--- config.mk ---
export PLATFORM = ihp-sg13g2
export DESIGN_NAME = rep_pixel_scaler
export DESIGN_NICKNAME = d
export VERILOG_FILES = /design/src/rtl/rep_pixel_pkg.sv /design/src/rtl/rep_pixel_addr_gen.sv /design/src/rtl/rep_pixel_scaler.sv
export SDC_FILE = /design/constraint.sdc
export NUM_CORES = 1
export LEC_CHECK = 0
export ABC_AREA = 1
export BUFFER_PORTS_ARGS = -buffer_cell sg13g2_buf_2
export CAP_MARGIN = 20
export CORE_MARGIN = 22
export CORE_UTILIZATION = 55
export CTS_CLUSTER_DIAMETER = 200
export DETAILED_ROUTE_END_ITERATION = 16
export GPL_TIMING_DRIVEN = 0
export HOLD_SLACK_MARGIN = 0.02
export MAX_ROUTING_LAYER = Metal4
export PLACE_DENSITY_LB_ADDON = 0.15
export SKIP_LAST_GASP = 1
export SYNTH_ARGS = -nofsm -noshare
export SYNTH_HDL_FRONTEND = slang
export SYNTH_HIERARCHICAL = 1
export SYNTH_SLANG_ARGS = --single-unit
export TNS_END_PERCENT = 10
--- constraint.sdc ---
create_clock -name clk -period 5.1 [get_ports clk]
set_input_delay 0.765 -clock clk [delete_from_list [all_inputs] [get_ports clk]]
set_output_delay 0.765 -clock clk [all_outputs]
set_load 0.005 [all_outputs]
--- src/rtl/rep_pixel_pkg.sv ---
`default_nettype none
//==============================================================================
// Module   : rep_pixel_pkg
// Brief    : Shared FSM states, mode encodings and width helpers for the
//            nearest-neighbour pixel scaler.
// Revision : 1.0 - initial release
//==============================================================================
package rep_pixel_pkg;

    typedef enum logic [1:0] {
        IDLE  = 2'd0,
        READ  = 2'd1,
        WRITE = 2'd2,
        DONE  = 2'd3
    } state_t;

    localparam logic MODE_REP = 1'b0;
    localparam logic MODE_DEC = 1'b1;

    localparam int c_max_fator = 4;
    localparam int c_src_w_max = 160;
    localparam int c_src_h_max = 120;

    // Source dimension ports are fixed at 10 bits; destination width needs room for x factor
    localparam int c_dim_w   = 10;
    localparam int c_fator_w = $clog2(c_max_fator + 1);
    localparam int c_dst_w   = c_dim_w + c_fator_w;
    localparam int c_src_pix = c_src_w_max * c_src_h_max;

endpackage
`default_nettype wire

--- src/rtl/rep_pixel_addr_gen.sv ---
`default_nettype none
//==============================================================================
// Module   : rep_pixel_addr_gen
// Brief    : Combinational ROM read / RAM write address generator for one
//            scan position (linha, coluna, di, dj) under the latched config.
// Revision : 1.0 - initial release
//==============================================================================
module rep_pixel_addr_gen
    import rep_pixel_pkg::*;
#(
    parameter int FW     = 3,
    parameter int DIM_W  = 10,
    parameter int DST_W  = 13,
    parameter int ROM_AW = 19,
    parameter int RAM_AW = 19
)(
    input  logic [DIM_W-1:0]  linha,
    input  logic [DIM_W-1:0]  coluna,
    input  logic [FW-1:0]     di,
    input  logic [FW-1:0]     dj,
    input  logic [DIM_W-1:0]  largura,
    input  logic [FW-1:0]     fator,
    input  logic [DST_W-1:0]  dst_w,
    input  logic              mode,
    output logic [ROM_AW-1:0] addr_rom_nxt,
    output logic [RAM_AW-1:0] addr_ram_nxt
);

    logic [31:0] w_f;
    logic [31:0] w_src_row;
    logic [31:0] w_src_col;
    logic [31:0] w_dst_row;
    logic [31:0] w_dst_col;
    logic [31:0] w_rom_full;
    logic [31:0] w_ram_full;

    // Replicate: counters walk the source, fan out to F x F destination pixels.
    // Decimate: counters walk the destination, source is sampled at F stride.
    always_comb begin
        w_f       = 32'(fator);
        w_src_row = 32'(linha);
        w_src_col = 32'(coluna);
        w_dst_row = 32'(linha) * w_f + 32'(di);
        w_dst_col = 32'(coluna) * w_f + 32'(dj);
        if (mode == MODE_DEC) begin
            w_src_row = 32'(linha) * w_f;
            w_src_col = 32'(coluna) * w_f;
            w_dst_row = 32'(linha);
            w_dst_col = 32'(coluna);
        end
        w_rom_full = w_src_row * 32'(largura) + w_src_col;
        w_ram_full = w_dst_row * 32'(dst_w) + w_dst_col;
    end

    assign addr_rom_nxt = ROM_AW'(w_rom_full);
    assign addr_ram_nxt = RAM_AW'(w_ram_full);

endmodule
`default_nettype wire

--- src/rtl/rep_pixel_scaler.sv ---
`default_nettype none
//==============================================================================
// Module   : rep_pixel_scaler
// Brief    : Runtime-configurable nearest-neighbour scaler, ROM -> VGA frame RAM.
// Config   : REP_PIXEL_DECIM_EN enables decimate (zoom-out) mode.
// Revision : 1.0 - initial release
//==============================================================================
module rep_pixel_scaler
    import rep_pixel_pkg::*;
#(
    parameter int MAX_FATOR = c_max_fator,
    parameter int SRC_W_MAX = c_src_w_max,
    parameter int SRC_H_MAX = c_src_h_max,
    parameter int PIX_W     = 8,
    parameter int ROM_AW    = 19,
    parameter int RAM_AW    = 19,
    parameter int ROM_LAT   = 1
)(
    input  logic                           clk,
    input  logic                           rst,
    input  logic                           start,
    input  logic [$clog2(MAX_FATOR+1)-1:0] fator,
    input  logic                           mode,
    input  logic [c_dim_w-1:0]             largura,
    input  logic [c_dim_w-1:0]             altura,
    input  logic [PIX_W-1:0]               pixel_rom,
    output logic [ROM_AW-1:0]              addr_rom,
    output logic                           ram_we,
    output logic [RAM_AW-1:0]              addr_ram_vga,
    output logic [PIX_W-1:0]               pixel_saida,
    output logic                           busy,
    output logic                           done,
    output logic                           cfg_err
);

    localparam int c_fw    = $clog2(MAX_FATOR + 1);
    localparam int c_dw    = c_dim_w + c_fw;
    localparam int c_lat_w = $clog2(ROM_LAT + 1);

    localparam logic [c_fw-1:0]    c_max_f = c_fw'(MAX_FATOR);
    localparam logic [c_dim_w-1:0] c_w_max = c_dim_w'(SRC_W_MAX);
    localparam logic [c_dim_w-1:0] c_h_max = c_dim_w'(SRC_H_MAX);
    localparam logic [c_lat_w-1:0] c_lat   = c_lat_w'(ROM_LAT);

    state_t              r_state;
    logic [c_dim_w-1:0]  r_linha, r_coluna, r_largura, r_cols, r_rows;
    logic [c_fw-1:0]     r_di, r_dj, r_fator, r_fmax;
    logic [c_dw-1:0]     r_dst_w;
    logic                r_mode;
    logic [c_lat_w-1:0]  r_rd_cnt;

    logic [c_dim_w-1:0]  w_linha_nxt, w_coluna_nxt, w_cols, w_rows;
    logic [c_fw-1:0]     w_di_nxt, w_dj_nxt, w_fmax;
    logic [c_dw-1:0]     w_dst_w;
    logic                w_mode, w_dec_ok, w_fator_ok, w_dims_ok, w_accept;
    logic                w_pix_last, w_scan_last;
    logic [ROM_AW-1:0]   w_rom_nxt;
    logic [RAM_AW-1:0]   w_ram_nxt;

    assign w_fator_ok = (fator != '0) && (fator <= c_max_f);
    assign w_dims_ok  = (largura != '0) && (altura != '0) &&
                        (largura <= c_w_max) && (altura <= c_h_max);
    assign w_accept   = w_fator_ok && w_dims_ok && w_dec_ok;

`ifdef REP_PIXEL_DECIM_EN
    logic [c_dim_w-1:0] w_fx, w_dw, w_dh;
    assign w_fx = c_dim_w'(fator);
    assign w_dw = (w_fx == '0) ? '0 : largura / w_fx;
    assign w_dh = (w_fx == '0) ? '0 : altura / w_fx;
`else
    logic w_unused_mode;
    assign w_unused_mode = mode;
`endif

    // Scan extents and per-pixel fan-out for the run being requested
    always_comb begin
        w_mode   = MODE_REP;
        w_dec_ok = 1'b1;
        w_cols   = largura;
        w_rows   = altura;
        w_fmax   = fator - 1'b1;
        w_dst_w  = c_dw'(largura) * c_dw'(fator);
`ifdef REP_PIXEL_DECIM_EN
        if (mode == MODE_DEC) begin
            w_mode   = MODE_DEC;
            w_dec_ok = (w_fx <= largura) && (w_fx <= altura);
            w_cols   = w_dw;
            w_rows   = w_dh;
            w_fmax   = '0;
            w_dst_w  = c_dw'(w_dw);
        end
`endif
    end

    assign w_pix_last  = (r_di == r_fmax) && (r_dj == r_fmax);
    assign w_scan_last = (r_linha == r_rows - 1'b1) && (r_coluna == r_cols - 1'b1);

    always_comb begin
        w_linha_nxt  = r_linha;
        w_coluna_nxt = r_coluna;
        w_di_nxt     = r_di;
        w_dj_nxt     = r_dj;
        if (r_state == WRITE) begin
            if (!w_pix_last) begin
                if (r_dj == r_fmax) begin
                    w_dj_nxt = '0;
                    w_di_nxt = r_di + 1'b1;
                end else begin
                    w_dj_nxt = r_dj + 1'b1;
                end
            end else if (!w_scan_last) begin
                w_di_nxt = '0;
                w_dj_nxt = '0;
                if (r_coluna == r_cols - 1'b1) begin
                    w_coluna_nxt = '0;
                    w_linha_nxt  = r_linha + 1'b1;
                end else begin
                    w_coluna_nxt = r_coluna + 1'b1;
                end
            end
        end
    end

    rep_pixel_addr_gen #(
        .FW     (c_fw),
        .DIM_W  (c_dim_w),
        .DST_W  (c_dw),
        .ROM_AW (ROM_AW),
        .RAM_AW (RAM_AW)
    ) u_addr_gen (
        .linha        (w_linha_nxt),
        .coluna       (w_coluna_nxt),
        .di           (w_di_nxt),
        .dj           (w_dj_nxt),
        .largura      (r_largura),
        .fator        (r_fator),
        .dst_w        (r_dst_w),
        .mode         (r_mode),
        .addr_rom_nxt (w_rom_nxt),
        .addr_ram_nxt (w_ram_nxt)
    );

    always_ff @(posedge clk) begin
        if (rst) begin
            r_state      <= IDLE;
            r_linha      <= '0;
            r_coluna     <= '0;
            r_di         <= '0;
            r_dj         <= '0;
            r_largura    <= '0;
            r_cols       <= '0;
            r_rows       <= '0;
            r_fator      <= '0;
            r_fmax       <= '0;
            r_dst_w      <= '0;
            r_mode       <= MODE_REP;
            r_rd_cnt     <= '0;
            addr_rom     <= '0;
            addr_ram_vga <= '0;
            pixel_saida  <= '0;
            ram_we       <= 1'b0;
            busy         <= 1'b0;
            done         <= 1'b0;
            cfg_err      <= 1'b0;
        end else begin
            ram_we  <= 1'b0;
            done    <= 1'b0;
            cfg_err <= 1'b0;
            case (r_state)
                IDLE: begin
                    if (start) begin
                        if (w_accept) begin
                            r_largura <= largura;
                            r_fator   <= fator;
                            r_mode    <= w_mode;
                            r_cols    <= w_cols;
                            r_rows    <= w_rows;
                            r_fmax    <= w_fmax;
                            r_dst_w   <= w_dst_w;
                            r_linha   <= '0;
                            r_coluna  <= '0;
                            r_di      <= '0;
                            r_dj      <= '0;
                            r_rd_cnt  <= '0;
                            addr_rom  <= '0;
                            busy      <= 1'b1;
                            r_state   <= READ;
                        end else begin
                            cfg_err <= 1'b1;
                        end
                    end
                end
                READ: begin
                    if (r_rd_cnt == c_lat) begin
                        r_rd_cnt     <= '0;
                        pixel_saida  <= pixel_rom;
                        ram_we       <= 1'b1;
                        addr_ram_vga <= w_ram_nxt;
                        r_state      <= WRITE;
                    end else begin
                        r_rd_cnt <= r_rd_cnt + 1'b1;
                    end
                end
                WRITE: begin
                    r_linha  <= w_linha_nxt;
                    r_coluna <= w_coluna_nxt;
                    r_di     <= w_di_nxt;
                    r_dj     <= w_dj_nxt;
                    if (!w_pix_last) begin
                        ram_we       <= 1'b1;
                        addr_ram_vga <= w_ram_nxt;
                    end else if (w_scan_last) begin
                        busy    <= 1'b0;
                        done    <= 1'b1;
                        r_state <= DONE;
                    end else begin
                        addr_rom <= w_rom_nxt;
                        r_state  <= READ;
                    end
                end
                DONE: begin
                    r_state <= IDLE;
                end
                default: r_state <= IDLE;
            endcase
        end
    end

endmodule
`default_nettype wire
==> Flow_metrics.wiki, run 1 <==
{| class="wikitable"
! Metric !! Value
|-
| Run status || finished with violations
|-
| Violations in the final reports || fanout limit, setup timing
|-
| Antenna Violating Nets Remaining || 0
|-
| CP Launch Type || flip-flop
|-
| Final HPWL DP || 68.6 mm
|-
| CTS tree || done
|-
| Post-detailed-route DRC marker count || 0
|-
| Global placement routability congestion || 0.619
|-
| Synthesis-to-finish area growth || 12.6%
|-
| Clock latency on the worst-skew pair || approximately 390 ps
|-
| Number of filler instances in the final layout || around 3,700
|-
| Placed instance area || about 38,000 um^2
|-
| Yosys Warn Count || 4
|-
| Number of slew-limit violations in the final report || 0
|-
| Number of well taps || 0
|-
| Worst-case hold slack || around 290 ps
|-
| Area share of the largest cell type after synthesis || 16.2%
|-
| Clock root buffer || sg13g2_buf_8
|-
| Slowest cell delay on critical path || 190 ps
|-
| Count of vias placed by the detailed router || between 20,000 and 25,000
|-
| CTS clk-pin slew, worst paths || 30 ps
|-
| Initial drt markers || 1,386
|-
| Ratio of cells with drive above 1 in the final layout || 9.83%
|-
| Clock buffer count from CTS || 49
|-
| Max stage delay cell, worst path || sg13g2_dfrbpq_2
|-
| Seq/Total Area, Yosys || roughly 16%
|-
| Minimum setup slack in the final design || -1370 ps
|-
| WP data arrival || between 6000 and 7000 ps
|-
| Die area || 89,400 um^2
|-
| Detailed-route wire length || 83.0 mm
|-
| Library cell appearing most often on the critical path || sg13g2_buf_1
|-
| Required time at the endpoint of the critical path || 5360 ps
|-
| Max capacitance violation total || 0
|-
| First-pass GRT wire length || 129 mm
|-
| Number of nets at the end of the flow || 3,832
|-
| Static leakage power || between 1500 and 2000 nW
|-
| Post-route fraction of the period consumed by the critical path || 127%
|-
| Maximum clock skew at final layout || 21.8 ps
|-
| Number of distinct standard cells referenced by the synthesized netlist || 37
|-
| Largest net degree at the start of global routing || 17
|-
| Count of clock tree sinks || around 120
|-
| Post-synthesis cell count || 3,376
|-
| Buffer and inverter count on the worst path || 22
|-
| Nature of the critical path endpoint || flip-flop
|-
| Core utilization of the finished layout || about 62%
|-
| Placed Cells || 3,648
|-
| Number of placed I/O pins || 85
|-
| Setup repair after global routing missed its margin || true
|-
| Power density over the cells || 69.9 nW/um^2
|-
| Top cell type by total area after synthesis || sg13g2_dfrbpq_1
|-
| Antenna violations before repair || 0
|-
| Overall die height || 299 um
|-
| Number of non-filler instances in the completed layout || 3,806
|-
| Min Clock Period, post-route || about 6500 ps
|-
| Vias in the first global route || 20,600
|-
| Hold/Removal Path Class || reg2reg
|-
| Number of H-tree levels || 5
|-
| Flip-flop and latch count after synthesis || 118
|-
| Prevailing post-synth register cell || sg13g2_dfrbpq_1
|-
| Metal4 layer wire length in the routed design || a little over 6 mm
|-
| Count of final setup violators || 25
|-
| Wire length on Metal3 || 34.0 mm
|-
| Total routing usage reported by global routing || ~17%
|-
| Detailed-router iteration count before antenna repair || 5
|-
| Area contributors post-synth || sg13g2_dfrbpq_1 (16%), sg13g2_nand2_1 (12%), sg13g2_xor2_1 (11%)
|-
| Worst slew margin relative to its limit || 78.1%
|-
| Core region area || 64,600 um^2
|-
| Port-buffer cells || 81
|-
| VDD IR max || roughly 0.0019 V
|-
| Chip width || 299 um
|-
| Hold-fix buffer count after cts || 0
|-
| Routed Metal2 length || 42.8 mm
|-
| Top achievable clock speed || ~150 MHz
|-
| Routed wire length per instance || roughly 22 um
|-
| Netlist Area Pre-Place || between 30,000 and 40,000 um^2
|-
| Remaining Overflow, GRT || 0
|-
| Pins over their fanout limit || 1
|-
| Total power || 2.81 mW
|-
| Kind of cell adding the most delay to the critical path || simple AND/OR/NAND/NOR gates
|-
| Top fanout value on the critical path || 7
|-
| Clock tree buffer depth || 3
|-
| Avg Inst Size Synth || 10.6 um^2
|-
| Slew at the pin closest to its max-slew limit || 550 ps
|-
| Number of hold violations in the final report || 0
|-
| Standard-cell rows || between 60 and 70
|-
| Ant. Diodes || 0
|-
| Critical path type || reg2reg
|-
| Initial standard-cell utilization of the core || 55.4%
|-
| Average via count per standard cell || 5.77
|-
| Final cell area excluding filler cells || 40,300 um^2
|}
-- cell usage in the layout, fill, tap and decap left out, types with 2 or more instances in the layout --
cell / synthesis / routed
sg13g2_dfrbpq_1: 118 / 116
sg13g2_buf_16: 0 / 16
sg13g2_buf_4: 11 / 13
sg13g2_a221oi_1: 4 / 4
sg13g2_or2_1: 9 / 9
sg13g2_nor2b_2: 2 / 3
sg13g2_a21oi_1: 240 / 238
sg13g2_buf_2: 21 / 106
sg13g2_inv_4: 7 / 7
sg13g2_tiehi: 1 / 118
sg13g2_and2_1: 68 / 68
sg13g2_nor2_2: 25 / 29
sg13g2_dfrbpq_2: 0 / 2
sg13g2_nor2_1: 372 / 368
sg13g2_a22oi_1: 23 / 23
sg13g2_nand3b_1: 9 / 9
sg13g2_nand2_2: 102 / 110
sg13g2_nand2_1: 582 / 574
sg13g2_a21oi_2: 10 / 12
sg13g2_nand4_1: 3 / 3
sg13g2_buf_8: 15 / 48
sg13g2_nand2b_2: 2 / 2
sg13g2_buf_1: 95 / 262
sg13g2_nor2b_1: 74 / 73
sg13g2_nor4_1: 7 / 6
sg13g2_nor3_2: 3 / 3
sg13g2_nor3_1: 48 / 48
sg13g2_nand2b_1: 75 / 75
sg13g2_inv_2: 20 / 21
sg13g2_xor2_1: 275 / 275
sg13g2_nand3_1: 239 / 239
sg13g2_xnor2_1: 258 / 258
sg13g2_and3_1: 7 / 7
sg13g2_o21ai_1: 180 / 180
sg13g2_a21o_1: 58 / 58
sg13g2_inv_1: 410 / 419
-- registers in the layout (all words and copies together) (netlist names), 8 cells and up --
register,cells
addr_ram_vga,19
addr_rom,19
r_dst_w,13
r_cols,10
r_coluna,10
r_linha,10
r_rows,10
pixel_saida,8
-- logic make-up after synthesis --
logic type | count (synthesis) | synth area share [%]
xor gates and xnor gates | 533 | 21.6
AOI/OAI and AO/OA | 515 | 14.0
other | 2 | 0.0406
DFF | 118 | 16.2
and+or+nand+nor | 1628 | 37.4
buffers and inverters | 580 | 10.8
-- worst register-to-register path: cells and delay by family, from the launching register on --
kind            cells  stage delay (ps)
simple gates       31             2530
buf+inv            22             1840
xor+xnor           10             1360
compound gates      5              430
flops               1              190
-- where the power goes --
part	internal, mW	switching (mW)
Clock	0.939	0.429
Combinational	0.0631	0.119
Sequential	1.26	0.00207
Total	2.26	0.551
-- path summary, 6_finish.rpt --
path,from,endpoint,slack (ps),cells past startpoint
setup reg to reg,r_cols[1],addr_ram_vga[18],-1370,68
hold reg to reg,r_dst_w[10],r_dst_w[10],290,1
hold / removal,r_dst_w[10],r_dst_w[10],290,1
setup / recovery,r_cols[1],addr_ram_vga[18],-1370,68
-- per-stage QoR --
step           setup WS, ps  setup TNS (ps)
2_1_floorplan          -412           -1370
3_3_place_gp          -1330          -15320
3_5_place_dp          -1650          -21150
4_1_cts               -1200          -14570
5_1_grt               -2030          -33300
6_report              -1370          -17390
-- per-layer routing --
layer	vias up	GRT usage (%)	part of all wire (%)
Metal2	9732	30.3	52
Metal1	11400	-	-
Metal4	0	1.06	7.5
Metal3	863	18.0	41
Metal5	-	-	0
-- synthesized netlist by cell type (10+ instances only) --
master           instances
sg13g2_nand2_1         582
sg13g2_inv_1           410
sg13g2_nor2_1          372
sg13g2_xor2_1          275
sg13g2_xnor2_1         258
sg13g2_a21oi_1         240
sg13g2_nand3_1         239
sg13g2_o21ai_1         180
sg13g2_dfrbpq_1        118
sg13g2_nand2_2         102
sg13g2_buf_1            95
sg13g2_nand2b_1         75
sg13g2_nor2b_1          74
sg13g2_and2_1           68
sg13g2_a21o_1           58
sg13g2_nor3_1           48
sg13g2_nor2_2           25
sg13g2_a22oi_1          23
sg13g2_buf_2            21
sg13g2_inv_2            20
sg13g2_buf_8            15
sg13g2_buf_4            11
sg13g2_a21oi_2          10
-- repair_timing --
action                     4_1_cts  5_1_grt
resized for setup               13        3
pin swaps                       37       21
cloned                           0        0
setup endpoints to repair       26       30
setup buffers                   77       21
-- final cells by class --
cell class,instances,area [um^2],area share (%)
tie,119,864,2.14
sequential,118,5780,14.4
clock inverter,10,54.4,0.135
timing repair buffer,253,2000,4.97
buffer,142,1400,3.47
clock buffer,50,1510,3.75
multi-input combinational,2676,26200,65.0
inverter,438,2470,6.14
Note: power is estimated with default switching activity, not from simulation.
==> inputs of run 2 (changes only) <==
--- a/config.mk
+++ b/config.mk
@@ -5,7 +5,6 @@
 export SDC_FILE = /design/constraint.sdc
 export NUM_CORES = 1
 export LEC_CHECK = 0
-export ABC_AREA = 1
 export BUFFER_PORTS_ARGS = -buffer_cell sg13g2_buf_2
 export CAP_MARGIN = 20
 export CORE_MARGIN = 22
@@ -17,6 +16,7 @@
 export MAX_ROUTING_LAYER = Metal4
 export PLACE_DENSITY_LB_ADDON = 0.15
 export SKIP_LAST_GASP = 1
+export SLEW_MARGIN = 20
 export SYNTH_ARGS = -nofsm -noshare
 export SYNTH_HDL_FRONTEND = slang
 export SYNTH_HIERARCHICAL = 1
==> run 2 against run 1 <==
Effect of this change:
- the run still ends with fanout limit, setup timing unresolved
- global-route usage increased by 2.4 points
- clock skew increased by 1.3 ps
- die area grew 17%
- first-iteration DRC count is 27% higher
- worst hold slack worse by 15 ps
- routed wire length is 34% higher
- via count up 28%
- critical path type unchanged
- largest cell class unchanged
==> Flow_metrics.wiki, run 2 <==
{| class="wikitable"
! Metric !! Value
|-
| Placed instance area || 45,600 um^2 (was 37,900 um^2)
|-
| Commonest cells after routing, fill and taps aside || sg13g2_nand2_1 (672), sg13g2_buf_1 (621), sg13g2_xnor2_1 (426), sg13g2_o21ai_1 (371), sg13g2_a21oi_1 (284) (was sg13g2_nand2_1 (574), sg13g2_inv_1 (419), sg13g2_nor2_1 (368), sg13g2_xor2_1 (275), sg13g2_buf_1 (262))
|-
| Max capacitance violation total || 0 (unchanged)
|-
| Overall die height || 323 um (was 299 um)
|-
| First element of the critical path || r_cols[2] (was r_cols[1])
|-
| Most crowded layer after global routing || Metal2 (unchanged)
|-
| Initial drt markers || 1,758 (was 1,386)
|-
| Flip-flop and latch count after synthesis || 118 (unchanged)
|-
| Switching power || 0.591 mW (was 0.551 mW)
|-
| Max stage delay cell, worst path || sg13g2_or4_1 (was sg13g2_dfrbpq_2)
|-
| Yosys Warn Count || 4 (unchanged)
|-
| Clock latency on the worst-skew pair || 310 ps (was 390 ps)
|-
| Largest net degree at the start of global routing || 17 (unchanged)
|-
| Slew at the pin closest to its max-slew limit || 499 ps (was 550 ps)
|-
| First-pass GRT wire length || 170 mm (was 129 mm)
|-
| CTS tree || done (unchanged)
|-
| Routed wire length per instance || 24.4 um (was 21.8 um)
|-
| Initial standard-cell utilization of the core || 55.7% (was 55.4%)
|-
| Pins over their fanout limit || 1 (unchanged)
|-
| Number of H-tree levels || 5 (unchanged)
|-
| Worst slew margin relative to its limit || 80.1% (was 78.1%)
|-
| Ant. Diodes || 0 (unchanged)
|-
| Minimum setup slack in the final design || -1780 ps (was -1370 ps)
|-
| Run status || finished with violations (unchanged)
|-
| Required time at the endpoint of the critical path || 5270 ps (was 5360 ps)
|-
| R2R Path Start || r_cols[2] (was r_cols[1])
|-
| Setup repair after global routing missed its margin || true (unchanged)
|-
| Critical path type || reg2reg (unchanged)
|-
| Die area || 105,000 um^2 (was 89,400 um^2)
|-
| Post-route fraction of the period consumed by the critical path || 135% (was 127%)
|-
| Count of clock tree sinks || 118 (unchanged)
|-
| Remaining Overflow, GRT || 0 (unchanged)
|-
| Vias in the first global route || 26,700 (was 20,600)
|-
| Registers with the most flip-flops || addr_ram_vga: 19 flops, addr_rom: 19 flops, r_dst_w: 13 flops (unchanged)
|-
| Area contributors post-synth || sg13g2_xnor2_1 (14%), sg13g2_dfrbpq_1 (13%), sg13g2_nand2_1 (12%) (was sg13g2_dfrbpq_1 (16%), sg13g2_nand2_1 (12%), sg13g2_xor2_1 (11%))
|-
| Number of nets at the end of the flow || 4,583 (was 3,832)
|-
| Library cell appearing most often on the critical path || sg13g2_xnor2_1 (was sg13g2_buf_1)
|-
| Slowest cell delay on critical path || 230 ps (was 190 ps)
|-
| Static leakage power || 1910 nW (was 1690 nW)
|-
| Sequential fraction of design power || 38.2% (was 44.8%)
|-
| Detailed-route wire length || 111 mm (was 83.0 mm)
|-
| WP data arrival || 7050 ps (was 6730 ps)
|-
| Routing usage on Metal2 || 30.9% (was 30.3%)
|-
| Clock root buffer || sg13g2_buf_16 (was sg13g2_buf_8)
|-
| Count of final setup violators || 21 (was 25)
|-
| Compound-Gate Fraction of Synth Area || 21.0% (was 14.0%)
|-
| Relative contribution of combinational cells to total power || 4.7% (was 6.5%)
|-
| Mux share of post-synthesis cell area || 1.61% (was 0%)
|-
| Commonest non-fill, non-tap cell in the layout || sg13g2_nand2_1 (unchanged)
|-
| Detailed-router iteration count before antenna repair || 5 (unchanged)
|-
| Area share of the largest cell type after synthesis || 14.4% (was 16.2%)
|-
| Number of filler instances in the final layout || 4,327 (was 3,717)
|-
| Power density over the cells || 65.4 nW/um^2 (was 69.9 nW/um^2)
|-
| Final HPWL DP || 88.5 mm (was 68.6 mm)
|-
| VDD IR max || 0.00681 V (was 0.00191 V)
|-
| Final TNS setup || -22,870 ps (was -17,390 ps)
|-
| Seq/Total Area, Yosys || 13.5% (was 16.2%)
|-
| Top cell type by total area after synthesis || sg13g2_xnor2_1 (was sg13g2_dfrbpq_1)
|-
| Antenna violations before repair || 1 (was 0)
|-
| Top achievable clock speed || 145 MHz (was 155 MHz)
|-
| Avg Inst Size Synth || 11.0 um^2 (was 10.6 um^2)
|-
| Int Power || 2.70 mW (was 2.26 mW)
|-
| Nature of the critical path endpoint || flip-flop (unchanged)
|-
| Maximum clock skew at final layout || 23.1 ps (was 21.8 ps)
|-
| Post-synthesis cell count || 3,915 (was 3,376)
|-
| Chip width || 323 um (was 299 um)
|-
| Area of the multi-input gates || 33,200 um^2 (was 26,200 um^2)
|-
| Main combinational cell family by area after synthesis || simple AND/OR/NAND/NOR gates (unchanged)
|-
| Top fanout value on the critical path || 7 (unchanged)
|-
| Clock buffer count from CTS || 49 (unchanged)
|-
| Clock tree buffer depth || 3 (unchanged)
|-
| Standard-cell rows || 73 (was 67)
|-
| Port-buffer cells || 74 (was 81)
|-
| Synthesis-to-finish area growth || 17.2% (was 12.6%)
|-
| Number of distinct standard cells referenced by the synthesized netlist || 44 (was 37)
|-
| Number of hold violations in the final report || 0 (unchanged)
|-
| Ratio of cells with drive above 1 in the final layout || 8.45% (was 9.83%)
|-
| Number of placed I/O pins || 85 (unchanged)
|-
| Final cell area excluding filler cells || 50,400 um^2 (was 40,300 um^2)
|-
| Switching Fraction || 17.9% (was 19.6%)
|-
| Total routing usage reported by global routing || 19.0% (was 16.6%)
|-
| HP Start || r_dst_w[10] (unchanged)
|-
| Antenna Violating Nets Remaining || 0 (unchanged)
|-
| CTS clk-pin slew, worst paths || 20 ps (was 30 ps)
|-
| Most numerous cell in the Yosys netlist || sg13g2_nand2_1 (unchanged)
|-
| Area of all sequential standard cells || 5800 um^2 (was 5780 um^2)
|-
| Simple-gate portion of the synthesized area || 34.2% (was 37.4%)
|-
| Number of slew-limit violations in the final report || 0 (unchanged)
|-
| Leading post-synthesis cells by instance count || sg13g2_nand2_1 (685), sg13g2_xnor2_1 (426), sg13g2_o21ai_1 (371), sg13g2_buf_1 (301), sg13g2_a21oi_1 (291) (was sg13g2_nand2_1 (582), sg13g2_inv_1 (410), sg13g2_nor2_1 (372), sg13g2_xor2_1 (275), sg13g2_xnor2_1 (258))
|-
| Post-detailed-route DRC marker count || 0 (unchanged)
|-
| Hold/Removal Path Class || reg2reg (unchanged)
|-
| Global placement routability congestion || 0.653 (was 0.619)
|-
| Min Clock Period, post-route || 6880 ps (was 6470 ps)
|-
| CP Launch Type || flip-flop (unchanged)
|-
| DP Worst Slack || -2990 ps (was -1650 ps)
|-
| Count of vias placed by the detailed router || 28,000 (was 22,000)
|-
| Clock network power share || 57.1% (was 48.7%)
|-
| Prevailing post-synth register cell || sg13g2_dfrbpq_1 (unchanged)
|-
| Average via count per standard cell || 6.15 (was 5.77)
|-
| Synthesized-area fraction occupied by xor and xnor cells || 20.0% (was 21.6%)
|-
| Core region area || 77,100 um^2 (was 64,600 um^2)
|-
| Metal3 global-route usage || 23.9% (was 18.0%)
|-
| Violations in the final reports || fanout limit, setup timing (unchanged)
|-
| Netlist Area Pre-Place || 43,000 um^2 (was 35,800 um^2)
|-
| Number of well taps || 0 (unchanged)
|-
| GR Util Metal4 || 0.812% (was 1.06%)
|}
[run 2: cell type report]
type / count / share of cell area, %
Inverter: 123 / 1.35
Clock buffer: 49 / 4.41
Clock inverter: 10 / 0.108
Multi-Input combinational cell: 3266 / 66.0
Buffer: 395 / 6.98
Timing Repair Buffer: 476 / 7.96
Sequential cell: 118 / 11.5
Tie cell: 119 / 1.71
[run 2: worst paths after layout]
path	slack, ps	cells past startpoint	end
max	-1780	58	addr_ram_vga[18]
min	270	1	r_dst_w[10]
max reg2reg	-1780	58	addr_ram_vga[18]
min reg2reg	270	1	r_dst_w[10]
[run 2: timing repair]
action                                  in CTS  in global routing
pin swaps                                   87                110
gates resized for setup                     86                 56
endpoints found under the setup margin      26                 27
setup buffers                              168                 88
hold buffers                                 0                  0
[run 2: power by group through the flow]
stage / combinational [mW] / sequential (mW) / clock (mW)
floorplan: 0.100 / 1.27 / 0
global placement: 0.132 / 1.27 / 0
detailed placement: 0.139 / 1.27 / 0
CTS: 0.141 / 1.26 / 1.90
global route: 0.172 / 1.26 / 1.95
finish: 0.156 / 1.26 / 1.88
[run 2: metrics by stage]
step	utilization [%]	hold slack, ps	instances	power, mW
floorplan	-	252	4032	1.37
global placement	57.8	261	4106	1.40
detailed placement	59.2	264	4254	1.41
CTS	64.2	270	4477	3.30
global route	65.3	285	4556	3.38
finish	65.3	270	4556	3.30
[run 2: critical path, delay by kind of cell (launching register included)]
kind,cells,cell delay (ps)
buffers and inverters,22,2250
and+or+nand+nor,13,1510
xor gates and xnor gates,11,1450
AOI/OAI and AO/OA,11,1200
DFF,1,200
muxes,1,110
[run 2: cells by family (layout without fill, tap and decap cells)]
| kind of cell | after synthesis | count (layout) |
|---|---|---|
| flip-flops | 118 | 118 |
| multiplexers | 37 | 37 |
| other | 2 | 119 |
| XOR/XNOR | 592 | 592 |
| AO/OA/AOI/OAI | 902 | 902 |
| buffers and inverters | 529 | 1053 |
| AND/OR/NAND/NOR | 1735 | 1735 |
[run 2: routing by layer]
layer,up-vias,wire length (um),share of wire (%)
Metal4,0,8050,7.2
Metal3,1180,52800,48
Metal1,14200,-,-
Metal5,-,0,0
Metal2,12600,50300,45
==> inputs of run 3 (changes only) <==
--- a/config.mk
+++ b/config.mk
@@ -7,6 +7,7 @@
 export LEC_CHECK = 0
 export BUFFER_PORTS_ARGS = -buffer_cell sg13g2_buf_2
 export CAP_MARGIN = 20
+export CORE_ASPECT_RATIO = 1.75
 export CORE_MARGIN = 22
 export CORE_UTILIZATION = 55
 export CTS_CLUSTER_DIAMETER = 200
==> run 3 against run 2 <==
Effect of this change:
- the flow still finishes with violations (fanout limit, setup timing)
- worst hold slack better by 1.4 ps
- non-clock buffer count is 48 lower
- fmax is 2.6% lower
- routed wire length is 9.0% higher
- core utilization is 0.84 points lower
- sequential cell count stayed put
- combinational power is 3% higher
- clock power is 3% higher
- register-to-register slack worse by 180 ps
- sequential power hardly changed
- critical path type unchanged
- largest power group unchanged
==> Flow_metrics.wiki, run 3 (synthesis results as in run 2) <==
{| class="wikitable"
! Metric !! Value
|-
| Ant. Diodes || 0 (unchanged)
|-
| WP data arrival || 7230 ps (was 7050 ps)
|-
| Total power || 3.34 mW (was 3.30 mW)
|-
| Area of all sequential standard cells || 5800 um^2 (unchanged)
|-
| Global placement routability congestion || 0.697 (was 0.653)
|-
| Antenna Violating Nets Remaining || 0 (unchanged)
|-
| Average via count per standard cell || 6.45 (was 6.15)
|-
| Routed wire length per instance || 26.9 um (was 24.4 um)
|-
| Overall die height || 414 um (was 323 um)
|-
| Chip width || 255 um (was 323 um)
|-
| Worst slew margin relative to its limit || 78.1% (was 80.1%)
|-
| Synthesis-to-finish area growth || 16.3% (was 17.2%)
|-
| VDD IR max || 0.00791 V (was 0.00681 V)
|-
| Run status || finished with violations (unchanged)
|-
| Number of well taps || 0 (unchanged)
|-
| Area of the multi-input gates || 33,300 um^2 (was 33,200 um^2)
|-
| Commonest non-fill, non-tap cell in the layout || sg13g2_nand2_1 (unchanged)
|-
| Slew at the pin closest to its max-slew limit || 549 ps (was 499 ps)
|-
| Metal4 layer wire length in the routed design || 22.3 mm (was 8.05 mm)
|-
| Hold/Removal Path Class || reg2reg (unchanged)
|-
| Detailed-router iteration count before antenna repair || 5 (unchanged)
|-
| Library cell appearing most often on the critical path || sg13g2_buf_1 (was sg13g2_xnor2_1)
|-
| First-pass GRT wire length || 178 mm (was 170 mm)
|-
| Post-detailed-route DRC marker count || 0 (unchanged)
|-
| Vias in the first global route || 25,300 (was 26,700)
|-
| Clock latency on the worst-skew pair || 300 ps (was 310 ps)
|-
| CTS clk-pin slew, worst paths || 20 ps (about the same)
|-
| Number of H-tree levels || 5 (unchanged)
|-
| Critical path type || reg2reg (unchanged)
|-
| Largest net degree at the start of global routing || 17 (unchanged)
|-
| Remaining Overflow, GRT || 0 (unchanged)
|-
| Routed Metal2 length || 59.3 mm (was 50.3 mm)
|-
| Number of hold violations in the final report || 0 (unchanged)
|-
| Top achievable clock speed || 142 MHz (was 145 MHz)
|-
| Wire length on Metal3 || 39.6 mm (was 52.8 mm)
|-
| Post-route fraction of the period consumed by the critical path || 138% (was 135%)
|-
| Count of final setup violators || 20 (was 21)
|-
| Power density over the cells || 67.0 nW/um^2 (was 65.4 nW/um^2)
|-
| Number of slew-limit violations in the final report || 0 (unchanged)
|-
| Required time at the endpoint of the critical path || 5270 ps (about the same)
|-
| Ratio of cells with drive above 1 in the final layout || 8.47% (was 8.45%)
|-
| Clock root buffer || sg13g2_buf_16 (unchanged)
|-
| Total routing usage reported by global routing || 20.2% (was 19.0%)
|-
| Detailed-route wire length || 121 mm (was 111 mm)
|-
| Max stage delay cell, worst path || sg13g2_or4_1 (unchanged)
|-
| Clock tree buffer depth || 3 (unchanged)
|-
| Commonest cells after routing, fill and taps aside || sg13g2_nand2_1 (668), sg13g2_buf_1 (586), sg13g2_xnor2_1 (426), sg13g2_o21ai_1 (371), sg13g2_a21oi_1 (277) (was sg13g2_nand2_1 (672), sg13g2_buf_1 (621), sg13g2_xnor2_1 (426), sg13g2_o21ai_1 (371), sg13g2_a21oi_1 (284))
|-
| Static leakage power || 1940 nW (was 1910 nW)
|-
| Maximum clock skew at final layout || 14.2 ps (was 23.1 ps)
|-
| Slowest cell delay on critical path || 230 ps (about the same)
|-
| Antenna violations before repair || 0 (was 1)
|-
| Number of filler instances in the final layout || 4,433 (was 4,327)
|-
| Setup repair after global routing missed its margin || true (unchanged)
|-
| Final HPWL DP || 97.3 mm (was 88.5 mm)
|-
| Count of clock tree sinks || 118 (unchanged)
|-
| Core region area || 77,400 um^2 (was 77,100 um^2)
|-
| Minimum setup slack in the final design || -1960 ps (was -1780 ps)
|-
| Nature of the critical path endpoint || flip-flop (unchanged)
|-
| Initial drt markers || 2,540 (was 1,758)
|-
| Initial standard-cell utilization of the core || 55.5% (was 55.7%)
|-
| Number of nets at the end of the flow || 4,535 (was 4,583)
|-
| Max capacitance violation total || 0 (unchanged)
|-
| CTS tree || done (unchanged)
|-
| Standard-cell rows || 97 (was 73)
|-
| Number of placed I/O pins || 85 (unchanged)
|-
| Pins over their fanout limit || 1 (unchanged)
|-
| Violations in the final reports || fanout limit, setup timing (unchanged)
|-
| Hold-fix buffer count after cts || 0 (unchanged)
|-
| Min Clock Period, post-route || 7060 ps (was 6880 ps)
|-
| Clock buffer count from CTS || 49 (unchanged)
|-
| Worst-case register-to-register setup slack || -1960 ps (was -1780 ps)
|-
| Top fanout value on the critical path || 8 (was 7)
|-
| CP Launch Type || flip-flop (unchanged)
|-
| Final TNS setup || -25,140 ps (was -22,870 ps)
|-
| Registers with the most flip-flops || addr_ram_vga: 19 flops, addr_rom: 19 flops, r_dst_w: 13 flops (unchanged)
|-
| Port-buffer cells || 74 (unchanged)
|-
| Die area || 106,000 um^2 (was 105,000 um^2)
|-
| Count of vias placed by the detailed router || 29,100 (was 28,000)
|}
run 3: cell count changes in the layout (fill, tap and decap cells not counted), sizes merged:
cell,previous run,this run
buf,920,873
run 3: final timing paths:
kind,cells past startpoint,start,endpoint
max reg2reg,64,r_cols[0],addr_ram_vga[8]
max,64,r_cols[0],addr_ram_vga[8]
min,1,r_dst_w[11],r_dst_w[11]
min reg2reg,1,r_dst_w[11],r_dst_w[11]
run 3: metrics by stage:
| step | hold slack [ps] | worst slack [ps] | utilization [%] | cell area (um^2) | std cells |
|---|---|---|---|---|---|
| after floorplan | 252 | -778 | - | 43900 | 4032 |
| after global placement | 262 | -2090 | 57.5 | 44500 | 4106 |
| after detailed placement | 265 | -2870 | 58.9 | 45600 | 4254 |
| after CTS | 271 | -1930 | 62.6 | 48500 | 4376 |
| after global routing | 278 | -2340 | 64.5 | 50000 | 4509 |
| final | 272 | -1960 | 64.5 | 50000 | 4509 |
run 3: routing by layer:
layer | global-route usage [%] | part of all wire, %
Metal2 | 39.8 | 49
Metal5 | - | 0
Metal3 | 16.6 | 33
Metal4 | 5.08 | 18
run 3: repair_timing:
| action | CTS | global route |
|---|---|---|
| setup buffers | 64 | 144 |
| setup endpoints to repair | 29 | 29 |
| pin swaps | 35 | 104 |
| resized for setup | 35 | 94 |
run 3: power by group:
| part | total [mW] | internal, mW | switching (mW) |
|---|---|---|---|
| clock network | 1.93 | 1.40 | 0.526 |
| logic | 0.161 | 0.0539 | 0.107 |
| registers | 1.26 | 1.26 | 0.000716 |
| total | 3.34 | 2.71 | 0.633 |
run 3: area by class of cell:
| class | instances | area share (%) |
|---|---|---|
| Buffer | 397 | 7.04 |
| Timing Repair Buffer | 426 | 7.08 |
| Sequential cell | 118 | 11.6 |
| Inverter | 123 | 1.35 |
| Clock buffer | 50 | 4.46 |
| Clock inverter | 10 | 0.109 |
| Multi-Input combinational cell | 3266 | 66.6 |
| Tie cell | 119 | 1.73 |
run 3: critical path: cells and delay by family, from the launching register on:
family | cells | cell delay (ps)
buffers and inverters | 37 | 3310
XOR/XNOR | 11 | 1400
AND/OR/NAND/NOR | 8 | 970
AO/OA/AOI/OAI | 7 | 900
flip-flops | 1 | 200
multiplexers | 1 | 150
